`config.mk`:
```
export PLATFORM = asap7
export DESIGN_NAME = issue_hazard_ctrl
export DESIGN_NICKNAME = d
export VERILOG_FILES = /design/src/rtl/issue_hazard_ctrl_pkg.sv /design/src/rtl/issue_hazard_ctrl_hazard_check.sv /design/src/rtl/issue_hazard_ctrl.sv
export SDC_FILE = /design/constraint.sdc
export NUM_CORES = 1
export LEC_CHECK = 0
export BUFFER_PORTS_ARGS = -buffer_cell BUFx2_ASAP7_75t_R
export CAP_MARGIN = 20
export CORE_MARGIN = 1.2
export CORE_UTILIZATION = 31
export CORNER = TC
export CTS_CLUSTER_DIAMETER = 25
export CTS_CLUSTER_SIZE = 20
export DETAILED_ROUTE_END_ITERATION = 8
export SLEW_MARGIN = 20
export SYNTH_ARGS = -nofsm -noshare
export SYNTH_HDL_FRONTEND = slang
export SYNTH_HIERARCHICAL = 1
export SYNTH_MINIMUM_KEEP_SIZE = 0
export SYNTH_SLANG_ARGS = --single-unit
export TNS_END_PERCENT = 100
```
`constraint.sdc`:
```
# times in ps, capacitances in fF
create_clock -name clock -period 440 [get_ports clock]
set_input_delay 44 -clock clock [delete_from_list [all_inputs] [get_ports clock]]
set_output_delay 44 -clock clock [all_outputs]
set_load 1 [all_outputs]
```
`src/rtl/issue_hazard_ctrl_pkg.sv`:
```
// Shared unit codes, FSM states and scoreboard row constants for the issue stage.
package issue_hazard_ctrl_pkg;

  localparam logic [1:0] UNIT_AM   = 2'b00;
  localparam logic [1:0] UNIT_MEM  = 2'b01;
  localparam logic [1:0] UNIT_MULT = 2'b10;
  localparam logic [1:0] UNIT_ILL  = 2'b11;

  localparam logic [4:0] BYPASS_ROW = 5'b00001;

  localparam logic [4:0] NEW_POS_AM   = 5'b00010;
  localparam logic [4:0] NEW_POS_MEM  = 5'b00100;
  localparam logic [4:0] NEW_POS_MULT = 5'b10000;

  typedef enum logic {
    ST_EMPTY = 1'b0,
    ST_HELD  = 1'b1
  } state_e;

  // Row the new instruction's result would occupy in the execution-stage
  // shift column; the illegal code stalls anyway, so its value is moot.
  function automatic logic [4:0] new_pos(input logic [1:0] unit);
    case (unit)
      UNIT_AM:   new_pos = NEW_POS_AM;
      UNIT_MEM:  new_pos = NEW_POS_MEM;
      UNIT_MULT: new_pos = NEW_POS_MULT;
      default:   new_pos = '1;
    endcase
  endfunction

endpackage

```
`src/rtl/issue_hazard_ctrl_hazard_check.sv`:
```
// Combinational RAW / WAW / writeback-structural / illegal-unit hazard terms.
module hazard_check
  import issue_hazard_ctrl_pkg::*;
(
  input  logic [4:0]  rs,
  input  logic        rs_used,
  input  logic [4:0]  rt,
  input  logic        rt_used,
  input  logic [4:0]  rd,
  input  logic        rd_write,
  input  logic [1:0]  unit,
  input  logic        pending_a,
  input  logic [4:0]  row_a,
  input  logic        pending_b,
  input  logic [4:0]  row_b,
  input  logic        waw_pending,
  input  logic [4:0]  waw_row,
  input  logic [31:0] haz_column,
  output logic        raw_a,
  output logic        raw_b,
  output logic        waw,
  output logic        struct_haz,
  output logic        illegal
);

  always_comb begin
    raw_a      = rs_used & (rs != '0) & pending_a & (row_a != BYPASS_ROW);
    raw_b      = rt_used & (rt != '0) & pending_b & (row_b != BYPASS_ROW);
    // An older writer still at or behind our slot would retire after us.
    waw        = rd_write & (rd != '0) & waw_pending & (waw_row >= new_pos(unit));
    struct_haz = rd_write & (haz_column != '0);
    illegal    = (unit == UNIT_ILL);
  end

endmodule

```
`src/rtl/issue_hazard_ctrl.sv`:
```
// Issue-stage register: holds one decoded instruction, stalls on scoreboard hazards, claims rd on issue.
module issue_hazard_ctrl
  import issue_hazard_ctrl_pkg::*;
#(
  parameter int unsigned PAYLOAD_W   = 64,
  parameter int unsigned STALL_CNT_W = 16
) (
  input  logic                   clock,
  input  logic                   reset,
  input  logic                   id_valid,
  output logic                   id_ready,
  input  logic [4:0]             id_rs,
  input  logic [4:0]             id_rt,
  input  logic                   id_rs_used,
  input  logic                   id_rt_used,
  input  logic [4:0]             id_rd,
  input  logic                   id_rd_write,
  input  logic [1:0]             id_unit,
  input  logic [PAYLOAD_W-1:0]   id_payload,
  output logic [4:0]             iss_ass_addr_a,
  output logic [4:0]             iss_ass_addr_b,
  input  logic                   iss_ass_pending_a,
  input  logic                   iss_ass_pending_b,
  input  logic [4:0]             iss_ass_row_a,
  input  logic [4:0]             iss_ass_row_b,
  output logic [4:0]             waw_addr,
  input  logic                   waw_pending,
  input  logic [4:0]             waw_row,
  input  logic [31:0]            sb_haz_column,
  output logic [4:0]             writeaddr,
  output logic [1:0]             registerunit,
  output logic                   enablewrite,
  output logic                   ex_valid,
  input  logic                   ex_ready,
  output logic [1:0]             ex_unit,
  output logic [PAYLOAD_W-1:0]   ex_payload,
  input  logic                   flush,
  output logic [STALL_CNT_W-1:0] stall_count
);

  state_e                 state_q, state_d;
  logic [4:0]             rs_q, rs_d;
  logic [4:0]             rt_q, rt_d;
  logic                   rs_used_q, rs_used_d;
  logic                   rt_used_q, rt_used_d;
  logic [4:0]             rd_q, rd_d;
  logic                   rd_write_q, rd_write_d;
  logic [1:0]             unit_q, unit_d;
  logic [PAYLOAD_W-1:0]   payload_q, payload_d;
  logic [STALL_CNT_W-1:0] stall_q, stall_d;

  logic raw_a, raw_b, waw, struct_haz, illegal;
  logic hazard, held, fire, load;

  hazard_check u_hazard_check (
    .rs          (rs_q),
    .rs_used     (rs_used_q),
    .rt          (rt_q),
    .rt_used     (rt_used_q),
    .rd          (rd_q),
    .rd_write    (rd_write_q),
    .unit        (unit_q),
    .pending_a   (iss_ass_pending_a),
    .row_a       (iss_ass_row_a),
    .pending_b   (iss_ass_pending_b),
    .row_b       (iss_ass_row_b),
    .waw_pending (waw_pending),
    .waw_row     (waw_row),
    .haz_column  (sb_haz_column),
    .raw_a       (raw_a),
    .raw_b       (raw_b),
    .waw         (waw),
    .struct_haz  (struct_haz),
    .illegal     (illegal)
  );

  always_comb begin
    iss_ass_addr_a = rs_q;
    iss_ass_addr_b = rt_q;
    waw_addr       = rd_q;
    writeaddr      = rd_q;
    registerunit   = unit_q;
    ex_unit        = unit_q;
    ex_payload     = payload_q;

    held        = (state_q == ST_HELD);
    hazard      = raw_a | raw_b | waw | struct_haz | illegal;
    ex_valid    = held & ~hazard & ~flush;
    fire        = ex_valid & ex_ready;
    enablewrite = fire & rd_write_q & (rd_q != '0);
    id_ready    = ~flush & (~held | fire);
    load        = id_valid & id_ready;
    stall_count = stall_q;
  end

  always_comb begin
    state_d    = state_q;
    rs_d       = rs_q;
    rt_d       = rt_q;
    rs_used_d  = rs_used_q;
    rt_used_d  = rt_used_q;
    rd_d       = rd_q;
    rd_write_d = rd_write_q;
    unit_d     = unit_q;
    payload_d  = payload_q;
    stall_d    = stall_q;

    // id_ready already folds in flush, so load never coincides with it.
    if (flush) begin
      state_d = ST_EMPTY;
    end else if (load) begin
      state_d    = ST_HELD;
      rs_d       = id_rs;
      rt_d       = id_rt;
      rs_used_d  = id_rs_used;
      rt_used_d  = id_rt_used;
      rd_d       = id_rd;
      rd_write_d = id_rd_write;
      unit_d     = id_unit;
      payload_d  = id_payload;
    end else if (fire) begin
      state_d = ST_EMPTY;
    end

    if (held && hazard && !flush && (stall_q != '1)) begin
      stall_d = stall_q + 1'b1;
    end
  end

  always_ff @(posedge clock or posedge reset) begin
    if (reset) begin
      state_q    <= ST_EMPTY;
      rs_q       <= '0;
      rt_q       <= '0;
      rs_used_q  <= 1'b0;
      rt_used_q  <= 1'b0;
      rd_q       <= '0;
      rd_write_q <= 1'b0;
      unit_q     <= '0;
      payload_q  <= '0;
      stall_q    <= '0;
    end else begin
      state_q    <= state_d;
      rs_q       <= rs_d;
      rt_q       <= rt_d;
      rs_used_q  <= rs_used_d;
      rt_used_q  <= rt_used_d;
      rd_q       <= rd_d;
      rd_write_q <= rd_write_d;
      unit_q     <= unit_d;
      payload_q  <= payload_d;
      stall_q    <= stall_d;
    end
  end

endmodule

```
== Yosys cells after proc, flatten, opt, wreduce, memory -nomap -nowiden ==
Index checks and enable logic that the tools add are counted.
Widths: inputs -> output; s select.

* Register bits after elaboration: 101
* Latch bits: 0
* RAM bits: 0
* Bits in read-only memories: 0
* Input port bits: 139
* Output and inout bits: 107
* Word-level logic and storage cells: 58
* Memories: 0

* $add $sub $neg: 1
* Multiply operators: 0
* Div/mod/pow operators: 0
* Order comparisons: 1
* Equality and inequality tests: 6
* Shift operators: 0
* Mux-type cells: 4
* Bitwise operators: 25
* Reductions and logical operators: 11

{| class="wikitable"
|+ Operators by type and width
! kind !! number
|-
| $reduce_bool 32->1 || 1
|-
| $and 1x1->1 || 17
|-
| $add 16x1->16 const B || 1
|-
| $ne 16x16->1 const B || 1
|-
| $pmux 5 s3 || 1
|-
| $reduce_bool 5->1 || 3
|-
| $ne 5x1->1 const B || 2
|-
| $ge 5x5->1 || 1
|-
| $or 1x1->1 || 5
|-
| $eq 2x2->1 const B || 2
|-
| $logic_and 1x1->1 || 3
|-
| $mux 1 || 3
|-
| $not 1->1 || 3
|-
| $reduce_bool 3->1 || 1
|-
| $eq 2x1->1 const B || 1
|-
| $logic_not 2->1 || 1
|-
| $reduce_and 2->1 || 1
|-
| $logic_not 1->1 || 1
|}

== Longest topological paths before layout ==
Gate-level depths: netlist of run 1.

* Word-level depth: 17
* Depth in mapped cells: 11
* Depth with buffers taken out: 9

== Modules after synthesis ==
The synthesis of run 1 kept the hierarchy.

{| class="wikitable"
|+ By module, submodules not included
! module !! times used !! cells each !! area each (um^2) !! sequential area each (um^2)
|-
| issue_hazard_ctrl || 1 || 479 || 69.328 || 38.287
|-
| hazard_check || 1 || 28 || 2.756 || 0.000
|}

== Worst setup path after synthesis of run 1 ==
Ideal clock, no wire load.

* Kind: input port to flip-flop
* Start: input port sb_haz_column[4]
* End: register payload_q[0], in the netlist ex_payload[0]
* Setup time: 18.8 ps
* Arrival time: 373.8 ps
* Required time: 421.2 ps
* Slack: 47.4 ps
* Stages on the path: 10
* Buffers on the path: 2
* Cells stage by stage: OR4x1 -> OR5x1 -> OR4x1 -> AND2x4 -> OR5x1 -> OAI21x1 -> BUFx3 -> BUFx3 -> AO21x1 -> OA21x2

* Cells in the longest elaborated chain, start to end: 12

{| class="wikitable"
|+ RTL lines
! element !! RTL line !! RTL
|-
| start, declared || issue_hazard_ctrl.sv:29 || <nowiki>input logic [31:0] sb_haz_column,</nowiki>
|-
| $reduce_bool 32->1 || issue_hazard_ctrl_hazard_check.sv:31 || <nowiki>struct_haz = rd_write & (haz_column != '0);</nowiki>
|-
| $and 1x1->1 || issue_hazard_ctrl_hazard_check.sv:31 ||
|-
| named net struct_haz || issue_hazard_ctrl.sv:52 || <nowiki>logic raw_a, raw_b, waw, struct_haz, illegal;</nowiki>
|-
| $or 1x1->1 (2 in series) || issue_hazard_ctrl.sv:87 || <nowiki>hazard = raw_a | raw_b | waw | struct_haz | illegal;</nowiki>
|-
| $not 1->1 || issue_hazard_ctrl.sv:88 || <nowiki>ex_valid = held & ~hazard & ~flush;</nowiki>
|-
| $and 1x1->1 (2 in series) || issue_hazard_ctrl.sv:88 ||
|-
| $and 1x1->1 || issue_hazard_ctrl.sv:89 || <nowiki>fire = ex_valid & ex_ready;</nowiki>
|-
| $or 1x1->1 || issue_hazard_ctrl.sv:91 || <nowiki>id_ready = ~flush & (~held | fire);</nowiki>
|-
| $and 1x1->1 || issue_hazard_ctrl.sv:91 ||
|-
| $and 1x1->1 || issue_hazard_ctrl.sv:92 || <nowiki>load = id_valid & id_ready;</nowiki>
|-
| $reduce_and 2->1 (no source line) || - ||
|-
| end signal, assigned || issue_hazard_ctrl.sv:151 || <nowiki>payload_q <= payload_d;</nowiki>
|-
| end, declared || issue_hazard_ctrl.sv:49 || <nowiki>logic [PAYLOAD_W-1:0] payload_q, payload_d;</nowiki>
|}

The timed path passes the listed nets, and every way through them passes these cells.
A chain may end at the register's enable or synchronous reset.

== Final worst setup path of run 1 ==
* Start: register unit_q[1], in the netlist ex_unit[1]
* End: output port enablewrite

* Cells in the longest elaborated chain, start to end: 13
* Elaborated cells between the ends (all ways): 16
* Classes of those cells: order compare (1); eq/ne (3); mux (1); bitwise (10); reduce/logical (1)

{| class="wikitable"
|+ RTL lines
! element !! RTL line !! RTL
|-
| start, declared || issue_hazard_ctrl.sv:48 || <nowiki>logic [1:0] unit_q, unit_d;</nowiki>
|-
| start signal, assigned || issue_hazard_ctrl.sv:150 || <nowiki>unit_q <= unit_d;</nowiki>
|-
| $eq 2x2->1, or another cell as far along || issue_hazard_ctrl_pkg.sv:23 || <nowiki>case (unit)</nowiki>
|-
| $pmux 5 s3 * || issue_hazard_ctrl_pkg.sv:23 ||
|-
| $ge 5x5->1 * || issue_hazard_ctrl_hazard_check.sv:30 || <nowiki>waw = rd_write & (rd != '0) & waw_pending & (waw_row >= new_pos(unit));</nowiki>
|-
| $and 1x1->1 * || issue_hazard_ctrl_hazard_check.sv:30 ||
|-
| named net waw || issue_hazard_ctrl.sv:52 ||
|-
| $or 1x1->1 * (3 in series) || issue_hazard_ctrl.sv:87 ||
|-
| $not 1->1 * || issue_hazard_ctrl.sv:88 ||
|-
| $and 1x1->1 * (2 in series) || issue_hazard_ctrl.sv:88 ||
|-
| $and 1x1->1 * || issue_hazard_ctrl.sv:89 ||
|-
| $and 1x1->1 * (2 in series) || issue_hazard_ctrl.sv:90 || <nowiki>enablewrite = fire & rd_write_q & (rd_q != '0);</nowiki>
|-
| end, declared || issue_hazard_ctrl.sv:32 || <nowiki>output logic enablewrite,</nowiki>
|}

The timed path passes the listed nets; every way through them passes the cells marked *.

==> results_dict.tcl, run 1 <==
set metrics [dict create \
    status "finished clean" \
    powerDensity_mw_per_mm2 8070 \
    ant_nets 0 \
    maxSlewHeadroom_pct 40.3 \
    m4_length_um 245 \
    p_comb_share_pct 40.7 \
    path_clk_slew_ps 30 \
    fmax_mhz 2350 \
    die_y_um 17.6 \
    hpwl_mm 1.45 \
    grt_max_degree 85 \
    hold_class "input port to asynchronous set/reset pin" \
    fin_skew_ps 5.34 \
    fp-row-count 55 \
    startpoint_type "flop" \
    pwr-share-seq_pct 42.8 \
    power.internal_uw 564 \
    hold_violations 0 \
    viasPerCell 5.97 \
    detail_route.wl_per_cell_um 1.89 \
    finalCritPeriodShare_pct 96.8 \
    setup_tns_ps 0 \
    period_needed_ps 426 \
    syn_area_um2 72.1 \
    setup_viol 0 \
    p_total_uw 844 \
    routed_wirelength_mm 1.98 \
    gr-total-overflow 0 \
    port_buffers 245 \
    criticalPathCategory "flop to output pin" \
    endpoint_kind "output pin" \
    grt_pass1_wl_mm 3.04 \
    syn_area_per_cell_um2 0.142 \
    p_leak_nw 72.3 \
    area_growth_pct 45.0 \
    worstPathRequired_ps 396 \
    rsz0062_at_grt "true" \
    ys.warnings.count 33 \
    num_vias 6244 \
    clkPwrFrac_pct 16.4 \
    tightest_slew_ps 191 \
    diodes 0 \
    yosys_register_bits 101 \
    die_w_um 17.6 \
    grt_pass1_vias 6133 \
    cts_buffers 9 \
    start_util_pct 32.0 \
    fin_nets 1072 \
    drc 0 \
    htreeDepth 3 \
    drt_iter0_markers 142 \
    whs_ps 4.68 \
    wl_m2_um 709 \
    dieArea_um2 311 \
    gp_congestion 0.547 \
    core_area_um2 225 \
    cts-root-buf "BUFx4" \
    grt.total_usage_pct 7.64 \
    maxSlewViolCount 0 \
    clockBufferDepth 2 \
    drv_cap 0 \
    arrival_ps 382 \
    irDropWorstVdd_mv 2.85 \
    p_switching_uw 280 \
    swShare_pct 33.2 \
    path_max_fanout 4 \
    drive_above_1_share_pct 49.8 \
    dr_wl_m3_um 867 \
    ios 246 \
    drt_first_pass_iters 3 \
    cts_tree "built" \
    synthCells 507 \
    clkSinkCount 101 \
    ys_seq_area_share_pct 53.1 \
    clk_latency_ps 67 \
    synth_cell_type_count 25 \
]
## metrics by stage
stage	util, %	setup WS (ps)	instances	instance area [µm²]
2_1_floorplan	-	47.4	607	76.5
6_report	46.4	14.1	1046	105
3_3_place_gp	42.5	29.4	936	95.8
5_1_grt	46.4	-4.78	1046	105
3_5_place_dp	42.5	25.8	936	95.8
4_1_cts	46.0	0.721	1037	104
## placed cells by master, fill, tap and decap left out, types with 3 or more instances in the layout
cell,count
AND2x2,4
AND3x1,5
AND4x1,10
AO21x1,86
AOI21x1,3
BUFx2,330
BUFx3,11
BUFx4,9
BUFx6f,11
DFFASRHQNx1,101
INVx1,111
INVx2,3
INVx3,4
NOR2x1,8
OA21x2,87
OR3x1,6
OR4x1,10
OR5x1,12
TIEHIx1,101
XNOR2x1,9
## cells in the mapped netlist
cell type / instances / area share (%)
INVx1: 115 / 7.0
DFFASRHQNx1: 101 / 53
OA21x2: 87 / 12
AO21x1: 86 / 10
BUFx2: 24 / 2.4
OR5x1: 12 / 1.9
AND4x1: 10 / 1.4
OR4x1: 10 / 1.4
XNOR2x1: 9 / 2.2
NOR2x1: 8 / 0.97
BUFx6f: 7 / 1.4
BUFx3: 6 / 0.73
OR3x1: 6 / 0.73
AND3x1: 5 / 0.61
AND2x2: 4 / 0.49
AOI21x1: 3 / 0.49
NAND2x1: 3 / 0.36
AND5x1: 2 / 0.32
NOR3x1: 2 / 0.44
XNOR2x2: 2 / 0.44
AND2x4: 1 / 0.20
AND3x2: 1 / 0.14
AO221x1: 1 / 0.20
OAI21x1: 1 / 0.16
TIEHIx1: 1 / 0.061
## metal layers
metal	track usage, %	vias up	share of wire (%)
M3	14.3	419	44
M2	16.5	3282	36
M5	3.54	0	7.9
M4	3.42	159	12
M6	0	0	0
M1	-	2384	-
M7	0	-	0
## power groups by stage
stage | Sequential, mW | Clock, mW | Combinational [mW]
global placement | 0.369 | 0 | 0.324
detailed placement | 0.369 | 0 | 0.325
floorplan | 0.366 | 0 | 0.218
CTS | 0.362 | 0.142 | 0.340
global route | 0.365 | 0.150 | 0.365
finish | 0.362 | 0.139 | 0.344
## state kept, by name, summed over array words and instances, names as in the netlist
signal	cells
ex_payload	64
stall_count	16
iss_ass_addr_a	5
iss_ass_addr_b	5
waw_addr	5
ex_unit	2
held	1
rd_write_q	1
rs_used_q	1
rt_used_q	1
## path summary, 6_finish.rpt
path                           startpoint              to  slack (ps)  cells past startpoint
setup / recovery               ex_unit[1]     enablewrite          14                     10
hold / removal                      reset  ex_payload[16]           5                      2
setup reg to reg               ex_unit[1]   ex_payload[4]          65                     12
hold reg to reg            stall_count[5]  stall_count[5]          61                      1
max in group asynchronous           reset  ex_payload[22]         325                      3
min in group clock               id_valid            held          11                      4
## worst max-delay path, stage by stage, from the launching register on
cell and delay, ps:
DFFASRHQNx1 64, INVx2 17, INVx2 9, OA21x2 23
AO221x1 31, AND4x1 17, OR5x1 56, OR3x1 33
INVx1 12, AND4x1 32, BUFx3 19
## repair_timing
item / in CTS / in global routing
setup buffers: 1 / 9
pin swaps: 1 / 6
hold buffers: 86 / 0
gates cloned: 0 / 0
endpoints found under the setup margin: 2 / 2
hold endpoints to repair: 85 / 0
resized for setup: 1 / 4
## area by class of cell
type,count,area (µm²)
Clock buffer,10,1.09
Clock inverter,4,0.306
Tap cell,110,3.21
Inverter,115,5.10
Tie cell,101,4.42
Multi-Input combinational cell,253,25.5
Fill cell,1231,121
Sequential cell,101,38.3
Timing Repair Buffer,352,26.6
## cells by family after synthesis
family / share of synthesized area (%)
DFF: 53.1
other: 0.0607
xor gates and xnor gates: 2.63
AOI/OAI and AO/OA: 23.6
and+or+nand+nor: 9.04
buffers and inverters: 11.5
(Power assumes the default switching activity.)
==> run 2: changes to the inputs <==
Settings changed: REMOVE_ABC_BUFFERS set to 1, SYNTH_HIERARCHICAL 1 to not set, SYNTH_MINIMUM_KEEP_SIZE 0 to not set.
==> results_dict.tcl, run 2 <==
set metrics [dict create \
    yosysMostFrequentCell "INVx1" \
    path_max_fanout 3 \
    clockBufferDepth 2 \
    hold_class "input port to asynchronous set/reset pin" \
    fin_nets 1048 \
    p_leak_nw 64.3 \
    maxSlewHeadroom_pct 44.5 \
    grt.total_usage_pct 6.93 \
    arrival_ps 331 \
    grt_pass1_wl_mm 2.71 \
    fmax_mhz 2670 \
    critical-path-top-cell-by-count "AND3x1" \
    status "finished clean" \
    gr-total-overflow 0 \
    core_area_um2 217 \
    die_w_um 17.4 \
    clkSinkCount 101 \
    area_growth_pct 45.8 \
    diodes 0 \
    grt_pass1_vias 5507 \
    startpoint_type "flop" \
    synthArstFlopShare_pct 100 \
    ys_seq_area_share_pct 54.9 \
    cts-root-buf "BUFx4" \
    gp_congestion 0.540 \
    cts_tree "built" \
    timing.final.ws_setup_ps 65.4 \
    maxSlewViolCount 0 \
    dp.cells 919 \
    worstPathRequired_ps 396 \
    drv_cap 0 \
    path_cells "AND5x1 -> OR4x1 -> AND3x1 -> AND3x1 -> AND4x1 -> BUFx2" \
    grt_max_degree 84 \
    yosysTopAreaCell "DFFASRHQNx1" \
    ys_top_cells_by_count "INVx1, DFFASRHQNx1, NOR2x1, AO21x1, BUFx2" \
    criticalPathCategory "flop to output pin" \
    endpoint_kind "output pin" \
    ant_nets 0 \
    port_buffers 244 \
    placed_cell_area_um2 93.2 \
    crit_buf_inv 1 \
    yosysTopAreaCellShare_pct 54.9 \
    fin_cells 1022 \
    finalCritPeriodShare_pct 85.1 \
    tightest_slew_ps 178 \
    largest_reg_flops 64 \
    htreeDepth 3 \
    clk_latency_ps 68 \
    cts_resized 0 \
    drt_iter0_markers 80 \
    layout_commonest_cell "BUFx2" \
    ys.warnings.count 1 \
    detail_route.wl_per_cell_um 1.71 \
    synthTopCellsByArea "DFFASRHQNx1, NOR2x1, AO21x1, INVx1, XNOR2x1" \
    syn_area_per_cell_um2 0.142 \
    drive_above_1_share_pct 41.1 \
    critPathTopFamily "simple AND/OR/NAND/NOR gates" \
    p_total_uw 880 \
    powerDensity_mw_per_mm2 8660 \
    synthFlopType "DFFASRHQNx1" \
    viasPerCell 5.45 \
    syn_area_um2 69.7 \
    drc 0 \
    hpwl_mm 1.33 \
    fp-row-count 54 \
    dieArea_um2 303 \
    die_y_um 17.4 \
    setup_viol 0 \
    ios 246 \
    period_needed_ps 375 \
    crit_slowest_cell "DFFASRHQNx1" \
    nFillCells 1182 \
    num_vias 5568 \
    synthCells 491 \
    final_cell_mix "BUFx2, INVx1, DFFASRHQNx1, TIEHIx1, NOR2x1" \
    fin_skew_ps 5.73 \
    fin_area_um2 102 \
    dpl_worst_slack_ps 66.7 \
    final_util_pct 46.8 \
    routed_wirelength_mm 1.74 \
    synth_cell_type_count 28 \
    drt_first_pass_iters 4 \
    path_clk_slew_ps 33 \
    start_util_pct 32.1 \
    hold_violations 0 \
    cts_buffers 9 \
    yosys_register_bits 101 \
    irDropWorstVdd_mv 2.24 \
    max_stage_delay_ps 71 \
    rsz0062_at_grt "false" \
]
[run 2: worst reg2reg max path: stages (launching register included)]
cell	delay, ps
DFFASRHQNx1	85
OR5x1	51
OR2x2	30
OR4x2	55
OR3x2	46
NOR3x2	34
OR3x1	31
XNOR2x1	22
[run 2: final timing paths]
check                                  startpoint         endpoint  slack (ps)  cells past startpoint
worst max-delay path            iss_ass_addr_b[3]      enablewrite          65                      6
worst min-delay path                        reset   ex_payload[23]           4                      3
worst max register to register     stall_count[0]   stall_count[9]          69                      7
worst min register to register    stall_count[15]  stall_count[15]          70                      1
max in group asynchronous                   reset   stall_count[3]         308                      4
min in group clock                 id_payload[25]   ex_payload[25]           7                      3
[run 2: cell families after synthesis]
family / share of synthesized area (%)
xor gates and xnor gates: 3.18
other: 0.0627
AOI/OAI and AO/OA: 12.4
DFF: 54.9
and+or+nand+nor: 19.0
buffers and inverters: 10.5
[run 2: report_power, final]
group	internal, mW	switching (mW)
sequential	0.335	0.0620
clock	0.0541	0.0983
combinational	0.182	0.149
[run 2: through the flow]
step / TNS (ps) / hold slack (ps)
after floorplan: -33617 / 40.9
after global placement: 0 / 63.5
after detailed placement: 0 / 63.1
after CTS: 0 / 0.974
after global routing: 0 / 0.963
final: 0 / 4.41
[run 2: timing repair]
item	4_1_cts	5_1_grt
setup buffers	0	0
hold buffers	86	1
endpoints found under the hold margin	114	1
[run 2: layer usage]
metal | GRT usage [%] | vias to the layer above | wire length [µm]
M1 | - | 2234 | -
M2 | 15.2 | 2862 | 677
M3 | 12.3 | 355 | 736
M4 | 3.81 | 117 | 212
M5 | 3.19 | 0 | 118
M6 | 0 | 0 | 0
M7 | 0 | - | 0
[run 2: cell type report]
| class | instances | area [µm²] | share of cell area [%] |
|---|---|---|---|
| multi-input cells | 250 | 24.1 | 23.7 |
| tie cells | 101 | 4.42 | 4.35 |
| well taps | 108 | 3.15 | 3.10 |
| repair buffers | 335 | 24.7 | 24.3 |
| clock buffers | 11 | 1.17 | 1.15 |
| inverters | 111 | 4.88 | 4.80 |
| flip-flops and latches | 101 | 38.3 | 37.7 |
| clock inverters | 5 | 0.919 | 0.903 |
==> run 3: changes to the inputs <==
Settings changed: CAP_MARGIN 20 to not set, CTS_BUF_LIST set to BUFx2_ASAP7_75t_R, TNS_END_PERCENT 100 to 30.
==> results_dict.tcl, run 3 (synthesis gave the netlist of run 2 again) <==
set metrics [dict create \
    status "finished clean" \
    viasPerCell 5.47 \
    final_util_pct 49.5 \
    grt_pass1_wl_mm 2.83 \
    worstPathRequired_ps 396 \
    hold_end "ex_payload[25]" \
    min_path_cells 4 \
    area_growth_pct 54.2 \
    r2r_slack_ps 63 \
    drc 0 \
    detail_route.wl_per_cell_um 1.63 \
    ant_nets 0 \
    core_area_um2 217 \
    drt_iter0_markers 104 \
    layout_commonest_cell "BUFx2" \
    fin_area_um2 108 \
    fp-row-count 54 \
    use_m4_pct 3.84 \
    maxSlewHeadroom_pct 42.6 \
    routed_wirelength_mm 1.81 \
    cts_tree "built" \
    drt_first_pass_iters 4 \
    hold_violations 0 \
    fin_skew_ps 9.07 \
    arrival_ps 341 \
    criticalPathCategory "flop to output pin" \
    diodes 0 \
    endpoint_kind "output pin" \
    fmax_mhz 2600 \
    port_buffers 244 \
    grt.total_usage_pct 7.23 \
    rsz0062_at_grt "false" \
    p_leak_nw 69.5 \
    m2_usage_pct 15.4 \
    dp.cells 919 \
    p_total_uw 870 \
    htreeDepth 3 \
    cts_buffers 9 \
    grt_max_degree 84 \
    hp-start "id_payload[25]" \
    num_vias 6060 \
    fin_cells 1108 \
    die_w_um 17.4 \
    grt_util_m3_pct 13.4 \
    clk_latency_ps 73 \
    largest_reg_flops 64 \
    ios 246 \
    r2r-end "stall_count[9]" \
    hpwl_mm 1.33 \
    drv_cap 0 \
    maxSlewViolCount 0 \
    dieArea_um2 303 \
    r2r_start "stall_count[0]" \
    die_y_um 17.4 \
    grt_pass1_vias 5909 \
    regArea_um2 38.3 \
    fin_nets 1134 \
    gr-total-overflow 0 \
    hold_class "input port to flop" \
    drive_above_1_share_pct 46.2 \
    dpl_worst_slack_ps 66.7 \
    powerDensity_mw_per_mm2 8090 \
    finalCritPeriodShare_pct 87.5 \
    startpoint_type "flop" \
    cts-root-buf "BUFx2" \
    top_usage_layer "M2" \
    cp-startpoint "iss_ass_addr_b[3]" \
    rr_worst_depth 7 \
    irDropWorstVdd_mv 2.32 \
    path_clk_slew_ps 54 \
    start_util_pct 32.1 \
    gp_congestion 0.540 \
    multiInputGateArea_um2 24.1 \
    period_needed_ps 385 \
    nFillCells 1200 \
    final_cell_mix "BUFx2, INVx1, DFFASRHQNx1, TIEHIx1, NOR2x1" \
    path_max_fanout 3 \
    tightest_slew_ps 184 \
    post-cts-setup-buffer-count 0 \
    clockBufferDepth 2 \
    setup_viol 0 \
    setup_tns_ps 0 \
    timing.final.ws_setup_ps 55.1 \
    whs_ps 13.5 \
    clkSinkCount 101 \
    placed_cell_area_um2 93.2 \
]
==> run 3: cell count changes in the layout (fill, tap and decap cells not counted) <==
| cell | previous run | this run |
|---|---|---|
| BUFx2 | 332 | 427 |
| BUFx4 | 9 | 0 |
| BUFx8 | 1 | 0 |
| INVx2 | 0 | 1 |
==> run 3: final cells by class <==
| cell class | instances | area share [%] |
|---|---|---|
| Inverter | 111 | 4.54 |
| Tap cell | 108 | 2.93 |
| Clock inverter | 6 | 0.908 |
| Tie cell | 101 | 4.11 |
| Timing Repair Buffer | 421 | 28.8 |
| Clock buffer | 10 | 0.678 |
| Sequential cell | 101 | 35.6 |
| Multi-Input combinational cell | 250 | 22.4 |
==> run 3: power breakdown <==
part	switching [mW]	internal, mW
logic	0.153	0.192
clock network	0.0984	0.0311
registers	0.0621	0.334
total	0.313	0.557
==> run 3: worst max-delay path: stages (launching register included) <==
cell and delay, ps:
DFFASRHQNx1 77, AND5x1 46, OR4x1 25, AND3x1 33, AND3x1 33, AND4x1 32, BUFx2 20
==> run 3: repair_timing <==
item,4_1_cts,5_1_grt
hold buffers,173,0
gates resized for setup,0,0
endpoints found under the hold margin,114,0
==> run 3: layer usage <==
layer | wire (µm) | part of all wire, %
M7 | 0 | 0
M5 | 121 | 6.7
M2 | 672 | 37
M4 | 224 | 12
M3 | 789 | 44
M6 | 0 | 0
==> run 3: how the worst max path moves through the flow <==
stage	slack, ps	endpoint
floorplan	-400	ex_payload[0]
global route	37	enablewrite
detailed placement	67	stall_count[1]
finish	55	enablewrite
CTS	52	enablewrite
global placement	69	stall_count[1]
